### src/rtl/csr_pkg.sv
// Shared CSR addresses, trap cause codes, operation encodings and mstatus bit
// positions for the machine-mode CSR unit.
package csr_pkg;
    localparam logic [11:0] CSR_MSTATUS   = 12'h300;
    localparam logic [11:0] CSR_MISA      = 12'h301;
    localparam logic [11:0] CSR_MTVEC     = 12'h305;
    localparam logic [11:0] CSR_MSCRATCH  = 12'h340;
    localparam logic [11:0] CSR_MEPC      = 12'h341;
    localparam logic [11:0] CSR_MCAUSE    = 12'h342;
    localparam logic [11:0] CSR_MTVAL     = 12'h343;
    localparam logic [11:0] CSR_MCYCLE    = 12'hB00;
    localparam logic [11:0] CSR_MINSTRET  = 12'hB02;
    localparam logic [11:0] CSR_MCYCLEH   = 12'hB80;
    localparam logic [11:0] CSR_MINSTRETH = 12'hB82;
    localparam logic [11:0] CSR_CYCLE     = 12'hC00;
    localparam logic [11:0] CSR_INSTRET   = 12'hC02;
    localparam logic [11:0] CSR_CYCLEH    = 12'hC80;
    localparam logic [11:0] CSR_INSTRETH  = 12'hC82;
    localparam logic [11:0] CSR_MHARTID   = 12'hF14;

    localparam logic [31:0] CAUSE_ILLEGAL    = 32'd2;
    localparam logic [31:0] CAUSE_BREAKPOINT = 32'd3;
    localparam logic [31:0] CAUSE_ECALL_M    = 32'd11;

    localparam logic [1:0] OP_RW  = 2'b00;
    localparam logic [1:0] OP_RS  = 2'b01;
    localparam logic [1:0] OP_RC  = 2'b10;
    localparam logic [1:0] OP_IMM = 2'b11;

    localparam int MSTATUS_MIE  = 3;
    localparam int MSTATUS_MPIE = 7;

    typedef enum logic [1:0] {ALU_RW, ALU_RS, ALU_RC, ALU_NONE} csr_alu_e;
endpackage

### src/rtl/csr_counter64.sv
// 64-bit free-running counter with independently writable 32-bit halves.
module csr_counter64 (
    input  logic        clk,
    input  logic        rst,
    input  logic        inc,
    input  logic        wr_lo,
    input  logic        wr_hi,
    input  logic [31:0] wdata,
    output logic [63:0] value
);
    // A write to one half leaves the other half at its pre-edge value: no carry.
    always_ff @(posedge clk) begin
        if (rst)
            value <= '0;
        else if (wr_lo)
            value[31:0] <= wdata;
        else if (wr_hi)
            value[63:32] <= wdata;
        else if (inc)
            value <= value + 64'd1;
    end
endmodule

### src/rtl/csr_file.sv
// Machine-mode CSR file and trap/return responder for the single-cycle RV32I
// core: combinational read, read-modify-write and trap state update at the edge.
module csr_file
    import csr_pkg::*;
#(
    parameter logic [31:0] HART_ID     = 32'h0,
    parameter logic [31:0] MTVEC_RESET = 32'h0000_0000,
    parameter logic [31:0] MISA_VALUE  = 32'h4000_0100
) (
    input  logic        clk,
    input  logic        rst,
    input  logic        instr_valid,
    input  logic [31:0] pc,
    input  logic [31:0] instruction,
    input  logic [11:0] csr_addr,
    input  logic        csr_write_enable,
    input  logic [1:0]  csr_op,
    input  logic [2:0]  funct3,
    input  logic [4:0]  csr_imm,
    input  logic [4:0]  rs1_addr,
    input  logic [31:0] rs1_data,
    input  logic        ecall,
    input  logic        ebreak,
    input  logic        mret,
    input  logic        illegal_instr,
    output logic [31:0] csr_rdata,
    output logic        trap_taken,
    output logic [31:0] trap_target,
    output logic        mret_taken,
    output logic [31:0] mret_target,
    output logic        mie_bit
);
    logic        mie, mpie;
    logic [31:0] mtvec, mscratch, mepc, mcause, mtval;
    logic [63:0] mcycle, minstret;
    logic [31:0] mstatus_rd, src, wdata, cause, tval;
    logic        implemented, read_only, src_zero, wants_write, csr_illegal;
    logic        trap, commit, wr;
    csr_alu_e    alu;

    always_comb begin
        mstatus_rd = '0;
        mstatus_rd[12:11] = 2'b11;
        mstatus_rd[MSTATUS_MPIE] = mpie;
        mstatus_rd[MSTATUS_MIE] = mie;
    end

    always_comb begin
        implemented = 1'b1;
        csr_rdata = '0;
        case (csr_addr)
            CSR_MSTATUS:               csr_rdata = mstatus_rd;
            CSR_MISA:                  csr_rdata = MISA_VALUE;
            CSR_MHARTID:               csr_rdata = HART_ID;
            CSR_MTVEC:                 csr_rdata = mtvec;
            CSR_MSCRATCH:              csr_rdata = mscratch;
            CSR_MEPC:                  csr_rdata = mepc;
            CSR_MCAUSE:                csr_rdata = mcause;
            CSR_MTVAL:                 csr_rdata = mtval;
            CSR_MCYCLE, CSR_CYCLE:     csr_rdata = mcycle[31:0];
            CSR_MCYCLEH, CSR_CYCLEH:   csr_rdata = mcycle[63:32];
            CSR_MINSTRET, CSR_INSTRET: csr_rdata = minstret[31:0];
            CSR_MINSTRETH, CSR_INSTRETH: csr_rdata = minstret[63:32];
            default:                   implemented = 1'b0;
        endcase
    end

    assign read_only = (csr_addr[11:10] == 2'b11) || (csr_addr == CSR_MISA)
                    || (csr_addr == CSR_MHARTID);

    // Immediate forms carry their real operation in funct3, with zimm as source.
    always_comb begin
        src = rs1_data;
        src_zero = (rs1_addr == 5'd0);
        alu = ALU_NONE;
        if (csr_op == OP_IMM) begin
            src = {27'b0, csr_imm};
            src_zero = (csr_imm == 5'd0);
            case (funct3)
                3'b101:  alu = ALU_RW;
                3'b110:  alu = ALU_RS;
                3'b111:  alu = ALU_RC;
                default: alu = ALU_NONE;
            endcase
        end else begin
            case (csr_op)
                OP_RW:   alu = ALU_RW;
                OP_RS:   alu = ALU_RS;
                default: alu = ALU_RC;
            endcase
        end
    end

    always_comb begin
        case (alu)
            ALU_RS:  wdata = csr_rdata | src;
            ALU_RC:  wdata = csr_rdata & ~src;
            default: wdata = src;
        endcase
    end

    assign wants_write = csr_write_enable
                      && ((alu == ALU_RW) || (((alu == ALU_RS) || (alu == ALU_RC)) && !src_zero));
    assign csr_illegal = csr_write_enable && (!implemented || (wants_write && read_only));

    assign trap   = instr_valid && !rst && (illegal_instr || csr_illegal || ebreak || ecall);
    assign commit = instr_valid && !rst && !trap;
    assign wr     = commit && wants_write && implemented && !read_only;

    always_comb begin
        if (illegal_instr || csr_illegal) begin
            cause = CAUSE_ILLEGAL;
            tval  = instruction;
        end else if (ebreak) begin
            cause = CAUSE_BREAKPOINT;
            tval  = pc;
        end else begin
            cause = CAUSE_ECALL_M;
            tval  = '0;
        end
    end

    always_ff @(posedge clk) begin
        if (rst) begin
            mie      <= 1'b0;
            mpie     <= 1'b0;
            mtvec    <= MTVEC_RESET & ~32'h3;
            mscratch <= '0;
            mepc     <= '0;
            mcause   <= '0;
            mtval    <= '0;
        end else if (trap) begin
            mepc   <= {pc[31:2], 2'b00};
            mcause <= cause;
            mtval  <= tval;
            mpie   <= mie;
            mie    <= 1'b0;
        end else if (commit && mret) begin
            mie  <= mpie;
            mpie <= 1'b1;
        end else if (wr) begin
            case (csr_addr)
                CSR_MSTATUS: begin
                    mie  <= wdata[MSTATUS_MIE];
                    mpie <= wdata[MSTATUS_MPIE];
                end
                CSR_MTVEC:    mtvec    <= {wdata[31:2], 2'b00};
                CSR_MSCRATCH: mscratch <= wdata;
                CSR_MEPC:     mepc     <= {wdata[31:2], 2'b00};
                CSR_MCAUSE:   mcause   <= wdata;
                CSR_MTVAL:    mtval    <= wdata;
                default: ;
            endcase
        end
    end

    csr_counter64 u_mcycle (
        .clk   (clk),
        .rst   (rst),
        .inc   (1'b1),
        .wr_lo (wr && (csr_addr == CSR_MCYCLE)),
        .wr_hi (wr && (csr_addr == CSR_MCYCLEH)),
        .wdata (wdata),
        .value (mcycle)
    );

    csr_counter64 u_minstret (
        .clk   (clk),
        .rst   (rst),
        .inc   (commit),
        .wr_lo (wr && (csr_addr == CSR_MINSTRET)),
        .wr_hi (wr && (csr_addr == CSR_MINSTRETH)),
        .wdata (wdata),
        .value (minstret)
    );

    assign trap_taken  = trap;
    assign trap_target = mtvec;
    assign mret_taken  = instr_valid && mret && !trap && !rst;
    assign mret_target = mepc;
    assign mie_bit     = mie && !rst;
endmodule

### config.mk
export PLATFORM = ihp-sg13g2
export DESIGN_NAME = csr_file
export DESIGN_NICKNAME = d
export VERILOG_FILES = /design/src/rtl/csr_pkg.sv /design/src/rtl/csr_counter64.sv /design/src/rtl/csr_file.sv
export SDC_FILE = /design/constraint.sdc
export NUM_CORES = 1
export LEC_CHECK = 0
export BUFFER_PORTS_ARGS = -buffer_cell sg13g2_buf_4
export CAP_MARGIN = 20
export CORE_MARGIN = 18
export CORE_UTILIZATION = 49
export DETAILED_ROUTE_END_ITERATION = 6
export PLACE_DENSITY = 0.8
export SLEW_MARGIN = 10
export SYNTH_ARGS = -nofsm -noshare
export SYNTH_HDL_FRONTEND = slang
export SYNTH_SLANG_ARGS = --single-unit
### constraint.sdc
create_clock -name clk -period 7.01 [get_ports clk]
set_input_delay 1.402 -clock clk [delete_from_list [all_inputs] [get_ports clk]]
set_output_delay 1.402 -clock clk [all_outputs]
set_load 0.05 [all_outputs]
### ihp-sg13g2_excerpts/config.mk
# From ihp-sg13g2/config.mk (excerpt)
# The design's config.mk overrides what is set with ?=.
export DONT_USE_CELLS += \
sg13g2_lgcp_1 \
sg13g2_sighold \
sg13g2_slgcp_1 \
sg13g2_dfrbp_2
export IO_PLACER_V ?= Metal2
export IO_PLACER_H ?= Metal3
export CORE_MARGIN ?= 17.5
export PLACE_DENSITY ?= 0.65
export MIN_ROUTING_LAYER    ?= Metal2
export MAX_ROUTING_LAYER    ?= Metal5
### ihp-sg13g2_excerpts/tech.lef
# From ihp-sg13g2/lef/sg13g2_tech.lef (excerpt)
LAYER Metal2
  TYPE ROUTING ;
  DIRECTION VERTICAL ;
  PITCH 0.48 ;
  WIDTH 0.20 ;
END Metal2
LAYER Metal3
  TYPE ROUTING ;
  DIRECTION HORIZONTAL ;
  PITCH 0.42 ;
  WIDTH 0.20 ;
END Metal3
LAYER Metal4
  TYPE ROUTING ;
  DIRECTION VERTICAL ;
  PITCH 0.48 ;
  WIDTH 0.20 ;
END Metal4
LAYER Metal5
  TYPE ROUTING ;
  DIRECTION HORIZONTAL ;
  PITCH 0.42 ;
  WIDTH 0.20 ;
END Metal5
# From ihp-sg13g2/lef/sg13g2_stdcell.lef (excerpt)
SITE CoreSite
  CLASS CORE ;
  SIZE 0.48 BY 3.78 ;
END CoreSite
### ihp-sg13g2_excerpts/setRC.tcl
# From ihp-sg13g2/setRC.tcl (excerpt)
# kohm/um and pF/um, for estimates until the routed wires are extracted.
set_layer_rc -layer Metal2 -resistance 2.53519E-03 -capacitance 1.69121E-04
set_layer_rc -layer Metal3 -resistance 1.54329E-03 -capacitance 1.82832E-04
set_layer_rc -layer Metal4 -resistance 6.31424E-04 -capacitance 1.66454E-04
set_layer_rc -layer Metal5 -resistance 6.84051E-04 -capacitance 8.57431E-05
set_wire_rc -signal -resistance 2.07259E-03 -capacitance 1.73072E-04
set_wire_rc -clock -resistance 2.48603E-03 -capacitance 1.44812E-04
### ihp-sg13g2_excerpts/cells.lib
/* An excerpt, not the whole library; the values are those that the flow read. It holds, for a
   selection of cell families, the type with the most instances after synthesis. Some cells of the
   worst setup path after synthesis are included. Delay tables are given for some arcs of that path,
   cut to the rows and columns near its slews and loads. Where several tables fit an arc's edges,
   the slowest sets its delay; tables that set no delay on this path are left out. Further tables
   are examples, with their first few index points only. Everything else is left out. */
/* ihp-sg13g2/lib/sg13g2_stdcell_typ_1p20V_25C.lib */
library (sg13g2_stdcell_typ_1p20V_25C) {
  delay_model : table_lookup;
  capacitive_load_unit (1,pf);
  leakage_power_unit : "1pW";
  time_unit : "1ns";
  voltage_unit : "1V";
  input_threshold_pct_fall : 50;
  input_threshold_pct_rise : 50;
  nom_temperature : 25;
  nom_voltage : 1.2;
  output_threshold_pct_fall : 50;
  output_threshold_pct_rise : 50;
  slew_lower_threshold_pct_fall : 20;
  slew_lower_threshold_pct_rise : 20;
  slew_upper_threshold_pct_fall : 80;
  slew_upper_threshold_pct_rise : 80;
  operating_conditions (sg13g2_stdcell_typ_1p20V_25C) {
    process : 1;
    temperature : 25;
    voltage : 1.2;
  }
  lu_table_template (TIMING_DELAY_7x7ds1) {
    variable_1 : input_net_transition;
    variable_2 : total_output_net_capacitance;
  }
  power_lut_template (passive_POWER_7x1ds1) {
    variable_1 : input_transition_time;
  }
  cell (sg13g2_a21oi_1) {
    area : 9.072;
    cell_leakage_power : 114.477;
    pin (Y) {
      direction : "output";
      function : "!((A1*A2)+B1)";
      max_capacitance : 0.3;
    }
    pin (A1) {
      direction : "input";
      capacitance : 0.00301392;
    }
    pin (A2) {
      direction : "input";
      capacitance : 0.00304949;
    }
    pin (B1) {
      direction : "input";
      capacitance : 0.00287829;
    }
  }
  cell (sg13g2_a221oi_1) {
    area : 14.5152;
    pin (Y) {
      direction : "output";
      function : "!((A1*A2)+(B1*B2)+C1)";
      max_capacitance : 0.3;
      timing () {
        related_pin : "B1";
        timing_sense : negative_unate;
        timing_type : combinational;
        when : "(A1 * !A2 * B2 * !C1)";
        cell_fall (TIMING_DELAY_7x7ds1) {
          index_1 ("0.0186, 0.0966, 0.174");
          index_2 ("0.001, 0.0234");
          values ( \
            "0.0456987, 0.140543", \
            "0.0772352, 0.182867", \
            "0.0973099, 0.22022" \
          );
        }
      }
    }
    pin (A1) {
      direction : "input";
      capacitance : 0.00296655;
    }
    pin (A2) {
      direction : "input";
      capacitance : 0.00300247;
    }
    pin (B1) {
      direction : "input";
      capacitance : 0.00292453;
    }
    pin (B2) {
      direction : "input";
      capacitance : 0.00302059;
    }
    pin (C1) {
      direction : "input";
      capacitance : 0.0028559;
    }
  }
  cell (sg13g2_buf_4) {
    area : 14.5152;
    pin (X) {
      direction : "output";
      function : "A";
      max_capacitance : 1.2;
      timing () {
        related_pin : "A";
        timing_sense : positive_unate;
        timing_type : combinational;
        cell_fall (TIMING_DELAY_7x7ds1) {
          index_1 ("0.0186, 0.0966");
          index_2 ("0.001, 0.0936");
          values ( \
            "0.0624446, 0.126646", \
            "0.0998451, 0.165055" \
          );
        }
      }
    }
    pin (A) {
      direction : "input";
      capacitance : 0.00370215;
    }
  }
  cell (sg13g2_dfrbpq_1) {
    area : 48.9888;
    cell_leakage_power : 510.516;
    pin (Q) {
      direction : "output";
      function : "IQ";
      max_capacitance : 0.3;
    }
    pin (CLK) {
      direction : "input";
      capacitance : 0.00276968;
      internal_power () {
        rise_power (passive_POWER_7x1ds1) {
          index_1 ("0.0186, 0.0966");
          values ( \
            "0.0110468, 0.0106605" \
          );
        }
      }
    }
    pin (D) {
      direction : "input";
      capacitance : 0.00141962;
    }
    pin (RESET_B) {
      direction : "input";
      capacitance : 0.00508666;
    }
    ff (IQ,IQN) {
      clear : "RESET_B'";
      clocked_on : "CLK";
      next_state : "D";
    }
  }
  cell (sg13g2_inv_1) {
    area : 5.4432;
    pin (Y) {
      direction : "output";
      function : "!(A)";
      max_capacitance : 0.3;
      timing () {
        related_pin : "A";
        timing_sense : negative_unate;
        timing_type : combinational;
        cell_rise (TIMING_DELAY_7x7ds1) {
          index_1 ("0.0186, 0.0966, 0.174");
          index_2 ("0.001, 0.0234");
          values ( \
            "0.0205647, 0.0848969", \
            "0.0398334, 0.127379", \
            "0.0494593, 0.16103" \
          );
        }
      }
    }
    pin (A) {
      direction : "input";
      capacitance : 0.00286745;
    }
  }
  cell (sg13g2_nand2_1) {
    area : 7.2576;
    cell_leakage_power : 81.2456;
    pin (Y) {
      direction : "output";
      function : "!(A*B)";
      max_capacitance : 0.3;
    }
    pin (A) {
      direction : "input";
      capacitance : 0.00288593;
    }
    pin (B) {
      direction : "input";
      capacitance : 0.00297812;
    }
  }
  cell (sg13g2_nor3_2) {
    area : 16.3296;
    pin (Y) {
      direction : "output";
      function : "!(A+B+C)";
      max_capacitance : 0.6;
      timing () {
        related_pin : "C";
        timing_sense : negative_unate;
        timing_type : combinational;
        cell_rise (TIMING_DELAY_7x7ds1) {
          index_1 ("0.0186, 0.0966");
          index_2 ("0.001, 0.0468");
          values ( \
            "0.0462979, 0.253526", \
            "0.0695274, 0.282839" \
          );
        }
      }
    }
    pin (A) {
      direction : "input";
      capacitance : 0.00575969;
    }
    pin (B) {
      direction : "input";
      capacitance : 0.0057518;
    }
    pin (C) {
      direction : "input";
      capacitance : 0.00557185;
    }
  }
  cell (sg13g2_o21ai_1) {
    area : 9.072;
    cell_leakage_power : 126.64;
    pin (Y) {
      direction : "output";
      function : "!((A1+A2)*B1)";
      max_capacitance : 0.3;
    }
    pin (A1) {
      direction : "input";
      capacitance : 0.00337155;
    }
    pin (A2) {
      direction : "input";
      capacitance : 0.0033406;
    }
    pin (B1) {
      direction : "input";
      capacitance : 0.00320963;
    }
  }
  cell (sg13g2_or4_1) {
    area : 14.5152;
    pin (X) {
      direction : "output";
      function : "(A+B+C+D)";
      max_capacitance : 0.3;
      timing () {
        related_pin : "B";
        timing_sense : positive_unate;
        timing_type : combinational;
        cell_fall (TIMING_DELAY_7x7ds1) {
          index_1 ("0.0186, 0.0966");
          index_2 ("0.001, 0.0234");
          values ( \
            "0.181325, 0.268258", \
            "0.207851, 0.294941" \
          );
        }
      }
    }
    pin (A) {
      direction : "input";
      capacitance : 0.00258785;
    }
    pin (B) {
      direction : "input";
      capacitance : 0.00249715;
    }
    pin (C) {
      direction : "input";
      capacitance : 0.00246439;
    }
    pin (D) {
      direction : "input";
      capacitance : 0.00238229;
    }
  }
}
# Cells and area after synthesis, for the excerpt's cell types
[synth_cells_by_type] cell_type="nand2_1" count=334 area_um2=2424.0
[synth_cells_by_type] cell_type="a21oi_1" count=306 area_um2=2776.0
[synth_cells_by_type] cell_type="o21ai_1" count=298 area_um2=2703.5
[synth_cells_by_type] cell_type="dfrbpq_1" count=286 area_um2=14010.8
[synth_cells_by_type] cell_type="inv_1" count=98 area_um2=533.4
[synth_cells_by_type] cell_type="a221oi_1" count=76 area_um2=1103.2
[synth_cells_by_type] cell_type="buf_4" count=54 area_um2=783.8
[synth_cells_by_type] cell_type="or4_1" count=10 area_um2=145.2
[synth_cells_by_type] cell_type="nor3_2" count=5 area_um2=81.6
[synth_cells_by_type] cell_type="other types (26)" count=1467 area_um2=15180.6
[synth_cells_by_type] cell_type="all cells" count=2934 area_um2=39742.1

# Worst setup path after synthesis, arc by arc
# OpenSTA, ideal clock, no wires.
[synth_launch] path_type="input -> output" input_arrival_ns=1.4020
[synth_arcs] cell_type="buf_4" arc="A -> X" edges="fall -> fall" in_slew_ns=0.0000 output_load_pF=0.0192 cell_delay_ns=0.0661
[synth_arcs] cell_type="or4_1" arc="B -> X" edges="fall -> fall" in_slew_ns=0.0290 output_load_pF=0.0026 cell_delay_ns=0.1910
[synth_arcs] cell_type="buf_2" arc="A -> X" edges="fall -> fall" in_slew_ns=0.0407 output_load_pF=0.0138 cell_delay_ns=0.0886
[synth_arcs] cell_type="nor3_2" arc="C -> Y" edges="fall -> rise" in_slew_ns=0.0349 output_load_pF=0.0145 cell_delay_ns=0.1128
[synth_arcs] cell_type="a221oi_1" arc="B1 -> Y" edges="rise -> fall" in_slew_ns=0.1276 output_load_pF=0.0054 cell_delay_ns=0.1073
[synth_arcs] cell_type="a21o_1" arc="B1 -> X" edges="fall -> fall" in_slew_ns=0.0869 output_load_pF=0.0026 cell_delay_ns=0.1231
[synth_arcs] cell_type="buf_2" arc="A -> X" edges="fall -> fall" in_slew_ns=0.0272 output_load_pF=0.0112 cell_delay_ns=0.0787
[synth_arcs] cell_type="a21o_1" arc="A1 -> X" edges="fall -> fall" in_slew_ns=0.0307 output_load_pF=0.0026 cell_delay_ns=0.1012
[synth_arcs] cell_type="buf_2" arc="A -> X" edges="fall -> fall" in_slew_ns=0.0265 output_load_pF=0.0121 cell_delay_ns=0.0797
[synth_arcs] cell_type="inv_1" arc="A -> Y" edges="fall -> rise" in_slew_ns=0.0320 output_load_pF=0.0068 cell_delay_ns=0.0416
[synth_arcs] cell_type="buf_4" arc="A -> X" edges="rise -> rise" in_slew_ns=0.0381 output_load_pF=0.0315 cell_delay_ns=0.1063
[synth_arcs] cell_type="buf_4" arc="A -> X" edges="rise -> rise" in_slew_ns=0.0487 output_load_pF=0.0298 cell_delay_ns=0.1106
[synth_arcs] cell_type="buf_2" arc="A -> X" edges="rise -> rise" in_slew_ns=0.0475 output_load_pF=0.0777 cell_delay_ns=0.1838
[synth_capture] arrival_ns=2.7927 required_time_ns=5.6080 setup_slack_ns=2.8153

==> metrics.md <==
| Metric | Value |
|---|---|
| Die height | `321 um` |
| Max Root-Sink Buffers | `3` |
| Non-filler instance count after layout | `between 3000 and 4000` |
| Req. time, crit path | `5.61 ns` |
| CTS Hold Bufs | `0` |
| Row cnt | `75` |
| Root buffer cell | `buf_16` |
| Vias | `between 20000 and 25000` |
| CTS tree | `done` |
| Drt wl/cell | `between 30 and 40 um` |
| Warnings from Yosys | `1` |
| Final clock skew | `0.0136 ns` |
| Max_slew headroom | `between 50 and 60%` |
| Final GP Congestion | `roughly 0.67` |
| Max IR drop VDD | `between 5 and 6 mV` |
| Worst skew pair latency | `approximately 0.28 ns` |
| Via density | `between 7 and 8` |
| Pwr/cell area | `92.8 mW/mm^2` |
| Dpl cells | `between 3000 and 4000` |
| DRC Markers | `0` |
| Overflow after GRT | `0` |
| Largest net degree at the start of global routing | `9` |
| Register area share after synthesis | `between 30% and 40%` |
| Iteration-0 DRC Markers | `roughly 2600` |
| Placed inst area | `about 0.043 sq mm` |
| Critical-path cell list | `buf_4, buf_1, nor4_1, nand2_2, nor2_1, a221oi_1, nand3b_1, buf_4` |
| Max-fanout violation count | `0` |
| First-pass GRT wire length | `177000 um` |
| Number of global-route vias before repair | `around 23000` |
| Endpoints failing setup | `0` |
| Hpwl dp | `99700 um` |
| Initial antenna violation count | `0` |
| Max Cap Violations | `0` |
| Worst EP arrival | `about 4.0 ns` |
| Synthesized area | `0.0397 sq mm` |
| Critical path endpoint category | `primary output` |
| Top-count cell post-synth | `nand2_1` |
| Status | `finished, final reports clean` |
| ANT cells | `0` |
| Max FO, Critical Path | `8` |
| Area Growth Syn to Fin | `14.2%` |
| Max-slew violations | `0` |
| Yosys top cell area share | `35.3%` |
| Post-CTS setup buffer count | `0` |
| Worst-Margin Slew | `roughly 1.1 ns` |
| Critical path's largest stage delay | `around 0.83 ns` |
| Leakage power | `~2400 nW` |
| Synth cell types | `35` |
| WS Path Type | `in -> out` |
| Post-synth top area cell | `dfrbpq_1` |
| Slowest library cell on the worst path | `nor4_1` |
| Cell count after synthesis | `between 2000 and 3000` |
| Detail Route Antenna Nets | `0` |
| Core area | `slightly above 0.08 sq mm` |
| RSZ-0062 raised after global routing | `false` |
| Worst-path clk slew | `0.03 ns` |
| Period utilization | `roughly 76%` |
| Setup Total Neg Slack | `0 ns` |
| I/O pin cnt | `230` |
| # nets final | `around 3500` |
| Wirelength, routed | `123000 um` |
| H-tree lvl count | `3` |
| Router iterations before antenna repair | `6` |
| Min Tclk post-route | `5.36 ns` |
| CP top delay family | `simple AND/OR/NAND/NOR gates` |
| CTS-repair resized insts | `0` |
| Die Area | `0.103 sq mm` |
| Synth top area cells | `dfrbpq_1 35%, a21oi_1 7.0%, o21ai_1 6.8%` |
| Clock Sinks | `286` |
| Synth cell count leaders | `334 x nand2_1, 306 x a21oi_1, 298 x o21ai_1` |
| Avg Inst Size Synth | `~14 sq um` |
| Hold Vio Cnt, Final | `0` |
| Initial Utilization | `between 40% and 50%` |
| Top cell by count, worst path | `buf_4` |
| F_max | `186 MHz` |
| Synthesized flop and latch total | `roughly 290` |
| CTS Buf Count | `45` |
| Die width | `roughly 320 um` |
| GRT Overall Usage | `around 15%` |
| Final instance area | `0.0454 sq mm` |
| Worst Hold Class | `reg -> reg` |
| Share of cells above drive strength 1 | `around 9.0%` |
| CP Launch Type | `input port` |
| WP buf/inv | `3` |
| Top FF cell, synth | `dfrbpq_1` |
| TAP cells | `0` |
| Input/output buffers | `approximately 230` |
stage by stage:
step / setup slack (ns) / hold WS, ns / total power [mW] / utilization (%)
final: 1.65 / 0.288 / 4.21 / 56.4
after global routing: 1.60 / 0.305 / 4.28 / 56.4
after CTS: 1.80 / 0.290 / 4.18 / 56.4
after detailed placement: 1.81 / 0.283 / 2.65 / 53.6
after global placement: 1.95 / 0.282 / 2.65 / 53.6
after floorplan: 2.82 / 0.267 / 2.51 / -
power breakdown:
part           switching (mW)  internal (mW)
clock                   0.543           1.02
combinational           0.241          0.130
sequential             0.0225           2.26
logic make-up (layout without fill, tap and decap cells):
group / Yosys count / after routing / synth area share (%)
simple gates: 1227 / 1227 / 28.1
other cells: 2 / 290 / 0.0365
compound gates: 815 / 815 / 20.6
flops: 286 / 286 / 35.3
buf+inv: 535 / 691 / 12.0
mux: 69 / 69 / 4.05
worst reg2reg max path, stage delays in order (launching register included):
cell and delay (ns):
dfrbpq_1 0.25, nand4_1 0.40, nor4_1 0.47, nand4_1 0.38, nor3_1 0.43, nand2_2 0.17
nor3_1 0.24, o21ai_1 0.17, nor2b_1 0.10
path summary, 6_finish.rpt:
check,startpoint,to,slack [ns],depth (start not counted)
hold reg to reg,mtval[26],mtval[26],0.29,2
setup reg to reg,u_mcycle.value[8],u_mcycle.value[59],4.27,8
setup / recovery,csr_addr[0],csr_rdata[1],1.65,8
hold / removal,mtval[26],mtval[26],0.29,2
metal layers:
| metal | GRT usage [%] | wire, um | vias up |
|---|---|---|---|
| Metal1 | - | - | 11100 |
| Metal5 | 0.480 | 2080 | - |
| Metal4 | 2.04 | 14500 | 156 |
| Metal2 | 34.4 | 50600 | 11200 |
| Metal3 | 24.9 | 55800 | 1748 |
registers in the layout, summed over array words and instances, names as in the netlist:
name and flops:
mcause 32, mpie 1, trap_target 30, mie 1, u_minstret.value 64, u_mcycle.value 64
mret_target 30, mtval 32, mscratch 32
cells in the final DEF (no fill, tap or decap), types with 18 or more instances in the layout:
master and instances:
nand4_1 72, nand2_1 334, buf_16 49, inv_1 98, tiehi 286, or3_1 26, dfrbpq_1 286, buf_4 225
nor3_1 107, nor2b_1 53, mux2_1 51, a21o_1 72, a21oi_1 306, nand3_1 225, a22oi_1 61, a221oi_1 76
buf_1 318, and2_1 70, nor4_1 43, nor2_1 119, nand2b_1 51, and3_1 37, o21ai_1 298, mux4_1 18
and4_1 19
layout make-up:
class / instances / area [sq um]
multi-input combinational: 2111 / 21000
clock buffer: 49 / 2220
timing repair buffer: 543 / 5570
clock inverter: 1 / 7.26
tie: 290 / 2100
sequential: 286 / 14000
inverter: 98 / 533
fill: 4510 / 35200
Power figures use the tool's default switching activity.
